`src/rtl/riscv_cache_setup_skid.sv`:
```
// Cache address setup stage: valid/ready handshake with a small skid FIFO,
// registered request to the compare stage and combinational tag/data index.
package riscv_cache_pkg;
  typedef logic [2:0] biu_size_t;
  typedef logic [2:0] biu_prot_t;

  function automatic int calc_sets(input int size_kib, input int block_size, input int ways);
    return (size_kib * 1024 * 8) / (block_size * ways);
  endfunction

  function automatic int calc_blk_offs_bits(input int block_size);
    return $clog2(block_size / 8);
  endfunction

  function automatic int calc_idx_bits(input int size_kib, input int block_size, input int ways);
    return $clog2(calc_sets(size_kib, block_size, ways));
  endfunction

  function automatic int calc_tag_bits(input int xlen, input int size_kib, input int block_size,
                                       input int ways);
    return xlen - calc_idx_bits(size_kib, block_size, ways) - calc_blk_offs_bits(block_size);
  endfunction
endpackage

module riscv_cache_setup_skid
  import riscv_cache_pkg::*;
#(
  parameter int XLEN       = 32,
  parameter int SIZE       = 64,
  parameter int BLOCK_SIZE = XLEN,
  parameter int WAYS       = 2,
  parameter int DEPTH      = 2,
  localparam int SETS          = calc_sets(SIZE, BLOCK_SIZE, WAYS),
  localparam int BLK_OFFS_BITS = calc_blk_offs_bits(BLOCK_SIZE),
  localparam int IDX_BITS      = calc_idx_bits(SIZE, BLOCK_SIZE, WAYS),
  localparam int TAG_BITS      = calc_tag_bits(XLEN, SIZE, BLOCK_SIZE, WAYS)
) (
  input  logic                clk_i,
  input  logic                rst_ni,
  input  logic                flush_i,
  input  logic                req_i,
  output logic                ready_o,
  input  logic [XLEN-1:0]     adr_i,
  input  biu_size_t           size_i,
  input  logic                lock_i,
  input  biu_prot_t           prot_i,
  input  logic                we_i,
  input  logic [XLEN-1:0]     d_i,
  input  logic                is_cacheable_i,
  input  logic                is_misaligned_i,
  output logic                req_o,
  input  logic                ready_i,
  output logic [XLEN-1:0]     adr_o,
  output biu_size_t           size_o,
  output logic                lock_o,
  output biu_prot_t           prot_o,
  output logic                we_o,
  output logic [XLEN-1:0]     q_o,
  output logic                is_cacheable_o,
  output logic                is_misaligned_o,
  output logic                req_rd_o,
  output logic [IDX_BITS-1:0] tag_idx_o,
  output logic [IDX_BITS-1:0] dat_idx_o,
  output logic [TAG_BITS-1:0] core_tag_o
);

  localparam int PW    = 2 * XLEN + $bits(biu_size_t) + $bits(biu_prot_t) + 4;
  localparam int PTR_W = (DEPTH > 1) ? $clog2(DEPTH) : 1;
  localparam int CNT_W = $clog2(DEPTH + 1);
  localparam int ADR_LSB = PW - XLEN;

  if (DEPTH < 1 || DEPTH > 4) begin : g_bad_depth
    $error("riscv_cache_setup_skid: DEPTH must be within 1..4");
  end

  logic [PW-1:0]       fifo_mem [DEPTH];
  logic [PTR_W-1:0]    wr_ptr, rd_ptr;
  logic [CNT_W-1:0]    count;
  logic [IDX_BITS-1:0] held_idx, idx;
  logic                flush_dly;
  logic [PW-1:0]       in_pld, head_pld, nxt_pld;
  logic                accept, advance, fifo_empty, push, pop, nxt_valid;

  function automatic logic [PTR_W-1:0] ptr_inc(input logic [PTR_W-1:0] p);
    return (p == PTR_W'(DEPTH - 1)) ? '0 : p + 1'b1;
  endfunction

  assign in_pld   = {adr_i, size_i, lock_i, prot_i, we_i, d_i, is_cacheable_i, is_misaligned_i};
  assign head_pld = fifo_mem[rd_ptr];
  assign ready_o  = (count < CNT_W'(DEPTH));
  assign req_rd_o = req_i & ~we_i & ~flush_i & ready_o;
  assign tag_idx_o = idx;
  assign dat_idx_o = idx;

  // FIFO head has priority over the input so ordering stays strict; only an
  // empty FIFO lets an accepted request bypass straight into the output register.
  always_comb begin
    accept     = req_i & ready_o & ~flush_i;
    advance    = ~req_o | ready_i;
    fifo_empty = (count == '0);
    pop        = advance & ~fifo_empty & ~flush_i;
    push       = accept & ~(advance & fifo_empty);
    nxt_valid  = ~fifo_empty | accept;
    nxt_pld    = fifo_empty ? in_pld : head_pld;
    idx        = held_idx;
    if (flush_dly || (advance && fifo_empty)) begin
      idx = adr_i[BLK_OFFS_BITS +: IDX_BITS];
    end else if (advance) begin
      idx = head_pld[ADR_LSB + BLK_OFFS_BITS +: IDX_BITS];
    end
  end

  always_ff @(posedge clk_i or negedge rst_ni) begin
    if (!rst_ni) begin
      req_o      <= 1'b0;
      {adr_o, size_o, lock_o, prot_o, we_o, q_o, is_cacheable_o, is_misaligned_o} <= '0;
      core_tag_o <= '0;
    end else if (flush_i) begin
      req_o <= 1'b0;
    end else if (advance) begin
      req_o <= nxt_valid;
      if (nxt_valid) begin
        {adr_o, size_o, lock_o, prot_o, we_o, q_o, is_cacheable_o, is_misaligned_o} <= nxt_pld;
        core_tag_o <= nxt_pld[PW-1 -: TAG_BITS];
      end
    end
  end

  always_ff @(posedge clk_i or negedge rst_ni) begin
    if (!rst_ni) begin
      wr_ptr <= '0;
      rd_ptr <= '0;
      count  <= '0;
    end else if (flush_i) begin
      wr_ptr <= '0;
      rd_ptr <= '0;
      count  <= '0;
    end else begin
      if (push) wr_ptr <= ptr_inc(wr_ptr);
      if (pop)  rd_ptr <= ptr_inc(rd_ptr);
      case ({push, pop})
        2'b10:   count <= count + 1'b1;
        2'b01:   count <= count - 1'b1;
        default: count <= count;
      endcase
    end
  end

  always_ff @(posedge clk_i) begin
    if (push) fifo_mem[wr_ptr] <= in_pld;
  end

  // The memories register idx, so the held copy keeps them pointed at the
  // stalled output request while the compare stage is back-pressured.
  always_ff @(posedge clk_i or negedge rst_ni) begin
    if (!rst_ni) begin
      held_idx  <= '0;
      flush_dly <= 1'b0;
    end else begin
      flush_dly <= flush_i;
      if (advance) held_idx <= idx;
    end
  end

endmodule

```
`config.mk`:
```
export PLATFORM = asap7
export DESIGN_NAME = riscv_cache_setup_skid
export DESIGN_NICKNAME = d
export VERILOG_FILES = /design/src/rtl/riscv_cache_setup_skid.sv
export SDC_FILE = /design/constraint.sdc
export NUM_CORES = 1
export LEC_CHECK = 0
export BUFFER_PORTS_ARGS = -buffer_cell BUFx4_ASAP7_75t_R
export CORE_UTILIZATION = 62
export CORNER = TC
export DETAILED_ROUTE_END_ITERATION = 12
export PLACE_DENSITY = 0.95
export REMOVE_ABC_BUFFERS = 1
export SLEW_MARGIN = 40
export SYNTH_ARGS = -nofsm -noshare
export SYNTH_HDL_FRONTEND = slang
export SYNTH_SLANG_ARGS = --single-unit
export TNS_END_PERCENT = 50
```
`constraint.sdc`:
```
# times in ps, capacitances in fF
create_clock -name clk_i -period 507 [get_ports clk_i]
set_clock_uncertainty 10 [all_clocks]
set_input_delay 25.35 -clock clk_i [delete_from_list [all_inputs] [get_ports clk_i]]
set_output_delay 25.35 -clock clk_i [all_outputs]
set_load 5 [all_outputs]
```
==> run metrics, run 1 <==
full die area=345.0 µm²; Yosys top cell area share=0.2533; share of layout cells above drive strength 1=0.5324; Final nets=1877; switching pwr=599.4 µW; post-CTS setup buffers=0; 1st-pass router iterations=4; status=completed; CTS tree=built; Startpoint Class=flop; min cycle time layout=485.6 ps; Initial Utilization=0.6260; Comb pwr share=0.347; critical path, cell by cell=AND2x2, BUFx3, AO21x2, OAI21x1, BUFx4; Post-synth top cells=225 x NAND2x1, 164 x OA21x2, 148 x DFFHQNx1; drt initial violations=around 240; Die X=approximately 19 µm; Via Count=13819; Sink Count=241; Tot Pwr=roughly 2.0 mW; register area share after synthesis=0.4603; Routed WL=between 4000 and 5000 µm; Clock Latency Late Sink=100 ps; Top FF cell, synth=DFFHQNx1; first-pass GRT wire length=6195 µm; RSZ-0062 raised after global routing=no; Buf/Inv on CP=2; DR WL/cell=2.105 µm; top cells by area, synth=DFFHQNx1 25%, DFFASRHQNx1 21%, NAND2x1 12%; clock tree buffer depth=3; crit-path max cell delay=89 ps; critical path class=flop to output port; total global routing overflow=0; antenna-violating nets left=0; detailed placement HPWL=2114 µm; count leader, synth=NAND2x1; Sw Share=0.3052; Max Clk Rate=2.059 GHz; Num CTS Buffers=28; global route hottest layer=M3; synth warn=1; relative slew slack=0.3878; asr flop ratio synth=0.3859; Post-Place Cells=1526; IO buf count=a little under 200; Synth Area per Inst=0.1394 µm²; type of the worst min-delay path=input pin to flop; DRC viols=0; Critical-path top delay cell=DFFASRHQNx1; vias in the first global route=12713; fin crit share=0.9579; CP Capture Type=output port; fin util=0.8215; Clock power frac=0.241; Ports=between 150 and 200; RD Place Congestion=0.5497; crit path DAT=450 ps; CP Data Required Time=472 ps; diode count=0; root buffer cell=BUFx4; Die Y=18.58 µm; Mapped Cells=about 1200; Global Route M3 Usage=0.3038; Core ar.=about 270 µm²; Seq pwr share=0.412; GRT M4 Usage=0.02819; CTS H-Tree Depth=1; cell-internal power=~1.4 mW; worst-path fanout max=31; static leakage=a little under 200 nW; Max Slew Vio Count=0; final cell count without fillers=1942; M2 usage in global routing=0.2879; slew of the pin with the lowest slew margin=195.9 ps; vias per cell=7.116; Fin. Hold Viols=0; P&R area growth vs syn=31.24%; Yosys top cell by area=DFFHQNx1; clock slew at reported path FFs=20 ps; Synth cell types=25; delay-heaviest family, CP=compound AO/OA/AOI/OAI gates; Pwr Density=8783 mW/mm²; hold buffer count at CTS=318; Rows=between 60 and 70; setup violators final=0; GRT Overall Usage=0.1342; worst ir drop on vdd=between 6 and 7 mV; max_cap viols=0; Synth Cell Area=170.4 µm²; post-synthesis register bit count=241; pin count of the biggest net entering global routing=120
==> sequential cells by signal, summed over array words and instances (netlist names) <==
| signal | flops |
|---|---|
| flush_dly | 1 |
| adr_o | 32 |
| rd_ptr | 1 |
| held_idx | 13 |
| req_o | 1 |
| size_o | 3 |
| wr_ptr | 1 |
| q_o | 32 |
| prot_o | 3 |
| fifo_mem | 148 |
| lock_o | 1 |
| we_o | 1 |
| is_cacheable_o | 1 |
| is_misaligned_o | 1 |
| count | 2 |
==> layer usage <==
metal  share of wire  routed length [µm]  up-vias
M3              0.54                2200     1181
M7                 0                   0        -
M2              0.30                1242     7373
M5             0.035                 144        0
M4              0.12                 499      169
M6                 0                   0        0
M1                 -                   -     5096
==> path summary, 6_finish.rpt <==
check,to,cells past startpoint,slack (ps),startpoint
max,dat_idx_o[1],5,21,count[1]$_DFFE_PN0P_
min,fifo_mem[0][4]$_DFFE_PP_,5,3,d_i[2]
max reg2reg,fifo_mem[0][10]$_DFFE_PP_,7,90,req_o$_DFFE_PN0P_
min reg2reg,held_idx[12]$_DFFE_PN0P_,1,47,held_idx[12]$_DFFE_PN0P_
max in group asynchronous,adr_o[31]$_DFFE_PN0P_,6,410,rst_ni
min in group asynchronous,q_o[30]$_DFFE_PN0P_,6,7,rst_ni
==> stage by stage <==
stage | hold slack [ps] | setup TNS [ps] | instance area [µm²] | setup slack (ps)
2_1_floorplan | -5.813 | -44696 | 162.1 | -278.4
3_3_place_gp | 33.79 | 0 | 187.4 | 109.3
3_5_place_dp | 34.26 | 0 | 188.4 | 138.1
4_1_cts | -49.99 | 0 | 219.2 | 31.92
5_1_grt | -0.6284 | 0 | 223.6 | 11.87
6_report | 3.090 | 0 | 223.6 | 21.36
==> power by group through the flow <==
stage	sequential, mW	clock [mW]	combinational (mW)
finish	0.808	0.473	0.682
global route	0.813	0.489	0.705
CTS	0.805	0.469	0.659
detailed placement	0.820	0	0.588
floorplan	0.811	0	0.441
global placement	0.818	0	0.578
==> worst min-delay path: stages <==
cell	delay, ps
BUFx2	15
BUFx2	18
BUFx4	24
BUFx2	22
OA21x2	24
==> placed cells by master (no fill, tap or decap), drive strengths merged <==
cell,Yosys,layout
BUF,127,630
NAND2,225,225
OA21,164,164
DFFHQN,148,148
DFFASRHQN,93,93
TIEHI,1,93
OA211,90,90
AOI21,88,88
INV,81,84
AND2,77,77
AO21,76,76
OAI21,27,27
OR3,17,17
AND3,2,2
OR4,2,2
OR2,1,1
NOR2,1,1
OAI22,1,1
XNOR2,1,1
==> area by class of cell <==
cell class | instances | area, µm²
Clock buffer | 49 | 7.275
Clock inverter | 3 | 0.2187
Fill cell | 954 | 48.58
Inverter | 81 | 3.558
Multi-Input combinational cell | 772 | 76.09
Sequential cell | 241 | 78.41
Tap cell | 122 | 3.558
Tie cell | 93 | 4.068
Timing Repair Buffer | 581 | 50.39
==> cell families after synthesis <==
group / Yosys count / synth area share
buf+inv: 208 / 0.09278
other cells: 1 / 0.0002568
flops: 241 / 0.4603
simple gates: 325 / 0.1672
xor+xnor: 1 / 0.0009415
compound gates: 446 / 0.2786
(Power assumes the default switching activity.)
==> run 2, diff against run 1 <==
--- a/config.mk
+++ b/config.mk
@@ -6,10 +6,10 @@
 export NUM_CORES = 1
 export LEC_CHECK = 0
 export BUFFER_PORTS_ARGS = -buffer_cell BUFx4_ASAP7_75t_R
-export CORE_UTILIZATION = 62
+export CORE_UTILIZATION = 58
 export CORNER = TC
 export DETAILED_ROUTE_END_ITERATION = 12
-export PLACE_DENSITY = 0.95
+export PLACE_DENSITY = 0.82
 export REMOVE_ABC_BUFFERS = 1
 export SLEW_MARGIN = 40
 export SYNTH_ARGS = -nofsm -noshare
==> constraint.sdc (replaced) <==
# times in ps, capacitances in fF
create_clock -name clk_i -period 540 [get_ports clk_i]
set_clock_uncertainty 10 [all_clocks]
set_input_delay 27 -clock clk_i [delete_from_list [all_inputs] [get_ports clk_i]]
set_output_delay 27 -clock clk_i [all_outputs]
set_load 5 [all_outputs]
==> run metrics, run 2 (synthesis results as in run 1) <==
status=completed; 1st-pass router iterations=4; CP Capture Type=output port; Buf/Inv on CP=2; post-CTS setup buffers=0; vias per cell=6.905; relative slew slack=0.3502; detailed placement HPWL=slightly above 2000 µm; min cycle time layout=454.9 ps; first-pass GRT wire length=approximately 6000 µm; Sink Count=241; post-route setup TNS=0 ps; Num CTS Buffers=28; Startpoint Class=flop; CTS H-Tree Depth=1; clock slew at reported path FFs=17 ps; setup violators final=0; critical path, cell by cell=BUFx3, OR2x2, AO21x2, OAI21x1, BUFx4; Final nets=1863; Design Area, Final=222.6 µm²; worst ir drop on vdd=3.950 mV; dpl cell area=188.1 µm²; DRC viols=0; RD Place Congestion=about 0.52; RSZ-0062 raised after global routing=no; IO buf count=198; total global routing overflow=0; Core ar.=290.3 µm²; share of layout cells above drive strength 1=0.5288; Post-Place Cells=1527; hold buffer count at CTS=313; Rows=63; Die Y=19.14 µm; DR WL/cell=1.935 µm; switching pwr=543.0 µW; fin crit share=0.8424; drt initial violations=301; clock tree buffer depth=3; root buffer cell=BUFx4; final cell count without fillers=1932; Place WS=163.9 ps; Clock power frac=0.235; Pwr Density=roughly 8000 mW/mm²; Top reg by flops=fifo_mem; Clock Latency Late Sink=a little under 100 ps; Max Slew Vio Count=0; worst-path fanout max=26; CP Data Required Time=503 ps; Routed WL=3738 µm; Largest register FFs=148; Die X=19.14 µm; Critical-path top delay cell=AO21x2; GRT Overall Usage=0.1181; Fin. Hold Viols=0; Via Count=13341; type of the worst min-delay path=input pin to asynchronous set/reset pin; critical path class=flop to output port; commonest non-fill, non-tap cell in the layout=BUFx2; crit-path max cell delay=80 ps; antenna-violating nets left=0; full die area=~370 µm²; cell-internal power=roughly 1.3 mW; Ports=199; Sw Share=0.2995; Comb pwr share=0.348; hold slack=1.305 ps; P&R area growth vs syn=30.66%; Max Clk Rate=2.198 GHz; max_cap viols=0; fin util=0.7668; fin worst setup slack=85.12 ps; delay-heaviest family, CP=compound AO/OA/AOI/OAI gates; crit path DAT=418 ps; pin count of the biggest net entering global routing=79; diode count=0; Tot Pwr=between 1.5 and 2 mW; vias in the first global route=12317; Seq pwr share=0.417; slew of the pin with the lowest slew margin=208.0 ps; commonest cells after routing, fill and taps aside=358 x BUFx2, 225 x NAND2x1, 202 x BUFx4; Initial Utilization=0.5869; static leakage=193.4 nW; CTS tree=built
## run 2: changes by cell type in the layout (fill, tap and decap cells not counted), sizes merged
cell	delta
BUF	-11
INV	-3
## run 2: worst paths after layout
check	from	to	slack (ps)	depth (start not counted)
setup / recovery	req_o$_DFFE_PN0P_	dat_idx_o[6]	85	5
hold / removal	rst_ni	held_idx[8]$_DFFE_PN0P_	1	5
setup reg to reg	count[1]$_DFFE_PN0P_	fifo_mem[0][8]$_DFFE_PP_	128	6
hold reg to reg	held_idx[9]$_DFFE_PN0P_	held_idx[9]$_DFFE_PN0P_	47	1
max in group asynchronous	rst_ni	q_o[2]$_DFFE_PN0P_	469	6
min in group clk_i	d_i[16]	fifo_mem[1][18]$_DFFE_PP_	4	5
## run 2: power groups by stage
stage	combinational [mW]	sequential (mW)	clock (mW)
after floorplan	0.414	0.761	0
after global placement	0.545	0.768	0
after detailed placement	0.550	0.769	0
after CTS	0.618	0.755	0.426
after global routing	0.655	0.761	0.444
final	0.631	0.756	0.426
## run 2: layout make-up
class | count | area (µm²)
tap | 126 | 3.674
clock buffer | 52 | 7.173
fill | 1291 | 67.68
sequential | 241 | 78.41
timing repair buffer | 567 | 49.60
inverter | 81 | 3.558
multi-input combinational | 772 | 76.09
tie | 93 | 4.068
## run 2: per-layer routing
layer	vias to the layer above	part of all wire	routed length (µm)	GRT usage
M3	889	0.51	1902	0.2494
M4	161	0.11	419	0.02668
M2	7223	0.35	1293	0.2740
M6	0	0	0	0
M5	0	0.033	122	0.02521
M1	5068	-	-	-
M7	-	0	0	0
## run 2: worst register-to-register path, stage delays in order (launching register included)
cell and delay [ps]:
DFFASRHQNx1 87, NAND2x1 35, OR4x2 98, BUFx6f 63, NAND2x1 59, OA21x2 26
BUFx2 19
==> run 3, diff against run 2 <==
==> constraint.sdc (replaced) <==
# times in ps, capacitances in fF
create_clock -name clk_i -period 450 [get_ports clk_i]
set_clock_uncertainty 10 [all_clocks]
set_input_delay 22.5 -clock clk_i [delete_from_list [all_inputs] [get_ports clk_i]]
set_output_delay 22.5 -clock clk_i [all_outputs]
set_load 5 [all_outputs]
==> run metrics, run 3 (synthesis results as in run 1) <==
status=completed; min cycle time layout=~430 ps; pin count of the biggest net entering global routing=95; Comb pwr share=0.344; Core ar.=290.3 µm²; Pwr Density=roughly 10000 mW/mm²; Layout fillers=1253; worst-path fanout max=20; setup violators final=0; clock tree buffer depth=3; cell-internal power=1.543 mW; drt initial violations=299; hold path endpoint=fifo_mem[0][46]$_DFFE_PP_; CTS tree=built; Max Slew Vio Count=0; Initial Utilization=0.5869; detailed placement HPWL=2069 µm; Max Clk Rate=~2.3 GHz; Die Y=around 19 µm; Ports=199; Hold Path Origin=adr_i[4]; slew of the pin with the lowest slew margin=173.3 ps; R2R Path End=fifo_mem[1][42]$_DFFE_PP_; CP Data Required Time=roughly 420 ps; static leakage=just under 200 nW; Clock Latency Late Sink=100 ps; Num CTS Buffers=29; post-CTS setup buffers=0; 1st-pass router iterations=4; clock slew at reported path FFs=16 ps; vias per cell=6.851; final cell count without fillers=1970; share of layout cells above drive strength 1=0.5385; GRT M4 Usage=0.02646; diode count=0; Clock power frac=0.244; Die X=19.14 µm; hold slack=4.769 ps; Global Route M3 Usage=0.2595; CP Capture Type=output port; Post-Place Cells=1531; global route hottest layer=M2; Startpoint Class=flop; full die area=366.3 µm²; relative slew slack=0.4586; DR WL/cell=a little under 2 µm; max_cap viols=0; Top reg by flops=fifo_mem; worst reg2reg setup slack=58 ps; DRC viols=0; Rows=63; vias in the first global route=~12000; RSZ-0062 raised after global routing=no; IO buf count=198; fin crit share=0.9534; first-pass GRT wire length=5921 µm; commonest non-fill, non-tap cell in the layout=BUFx2; type of the worst min-delay path=input pin to flop; switching pwr=658.9 µW; Sw Share=0.2991; antenna-violating nets left=0; M2 usage in global routing=0.2722; Final nets=about 1900; R2R depth=8; Reg2Reg Launch Point=req_o$_DFFE_PN0P_; crit path DAT=between 300 and 400 ps; commonest cells after routing, fill and taps aside=392 x BUFx2, 225 x NAND2x1, 201 x BUFx4; Hold Crit Depth=5; CTS H-Tree Depth=1; RD Place Congestion=0.5431; root buffer cell=BUFx4; Seq pwr share=0.412; P&R area growth vs syn=32.66%; GRT Overall Usage=0.1205; critical path class=flop to output port; Via Count=13496; Routed WL=3810 µm; Fin. Hold Viols=0; Sink Count=241; worst ir drop on vdd=4.534 mV; total global routing overflow=0; Largest register FFs=148
run 3: final cells by class:
type / count / area, µm² / share of cell area
Clock inverter: 1 / 0.1021 / 0.0004516
Sequential cell: 241 / 78.41 / 0.3470
Inverter: 81 / 3.558 / 0.01574
Tie cell: 93 / 4.068 / 0.01800
Timing Repair Buffer: 604 / 52.46 / 0.2321
Tap cell: 126 / 3.674 / 0.01626
Clock buffer: 52 / 7.567 / 0.03348
Multi-Input combinational cell: 772 / 76.15 / 0.3370
run 3: critical path, cell delays in order, from the launching register on:
cell	delay [ps]
DFFASRHQNx1	60
BUFx3	38
NOR2x1	51
BUFx3	56
OA21x2	35
OAI21x1	14
BUFx4	40
run 3: per-layer routing:
| layer | up-vias | wire length, µm |
|---|---|---|
| M7 | - | 0 |
| M6 | 0 | 0 |
| M5 | 0 | 112 |
| M4 | 137 | 401 |
| M3 | 908 | 1993 |
| M2 | 7307 | 1303 |
| M1 | 5144 | - |
run 3: what timing repair did:
item / 4_1_cts / 5_1_grt
hold buffers: 319 / 64
endpoints found under the setup margin: 0 / 2
endpoints found under the hold margin: 311 / 150
run 3: per-stage QoR:
step	setup slack (ps)	total power, mW	area (µm²)	TNS, ps	util
6_report	20.97	2.202	226.0	0	0.7786
5_1_grt	4.432	2.258	226.0	0	0.7786
4_1_cts	21.63	2.176	220.0	0	0.7578
3_5_place_dp	87.46	1.584	188.9	0	0.6509
3_3_place_gp	85.29	1.575	188.1	0	0.6480
2_1_floorplan	-335.4	1.411	162.1	-59569	-
run 3: how the worst max path moves through the flow:
stage	from	endpoint
after global routing	req_o$_DFFE_PN0P_	tag_idx_o[6]
after detailed placement	ready_i	prot_o[0]$_DFFE_PN0P_
after floorplan	count[1]$_DFFE_PN0P_	adr_o[0]$_DFFE_PN0P_
after CTS	req_o$_DFFE_PN0P_	tag_idx_o[12]
final	req_o$_DFFE_PN0P_	tag_idx_o[12]
after global placement	ready_i	adr_o[15]$_DFFE_PN0P_
run 3: power groups by stage:
stage / logic, mW / clock network [mW] / registers, mW
after floorplan: 0.497 / 0 / 0.914
after global placement: 0.654 / 0 / 0.921
after detailed placement: 0.662 / 0 / 0.922
after CTS: 0.733 / 0.539 / 0.905
after global routing: 0.785 / 0.559 / 0.913
final: 0.757 / 0.538 / 0.907
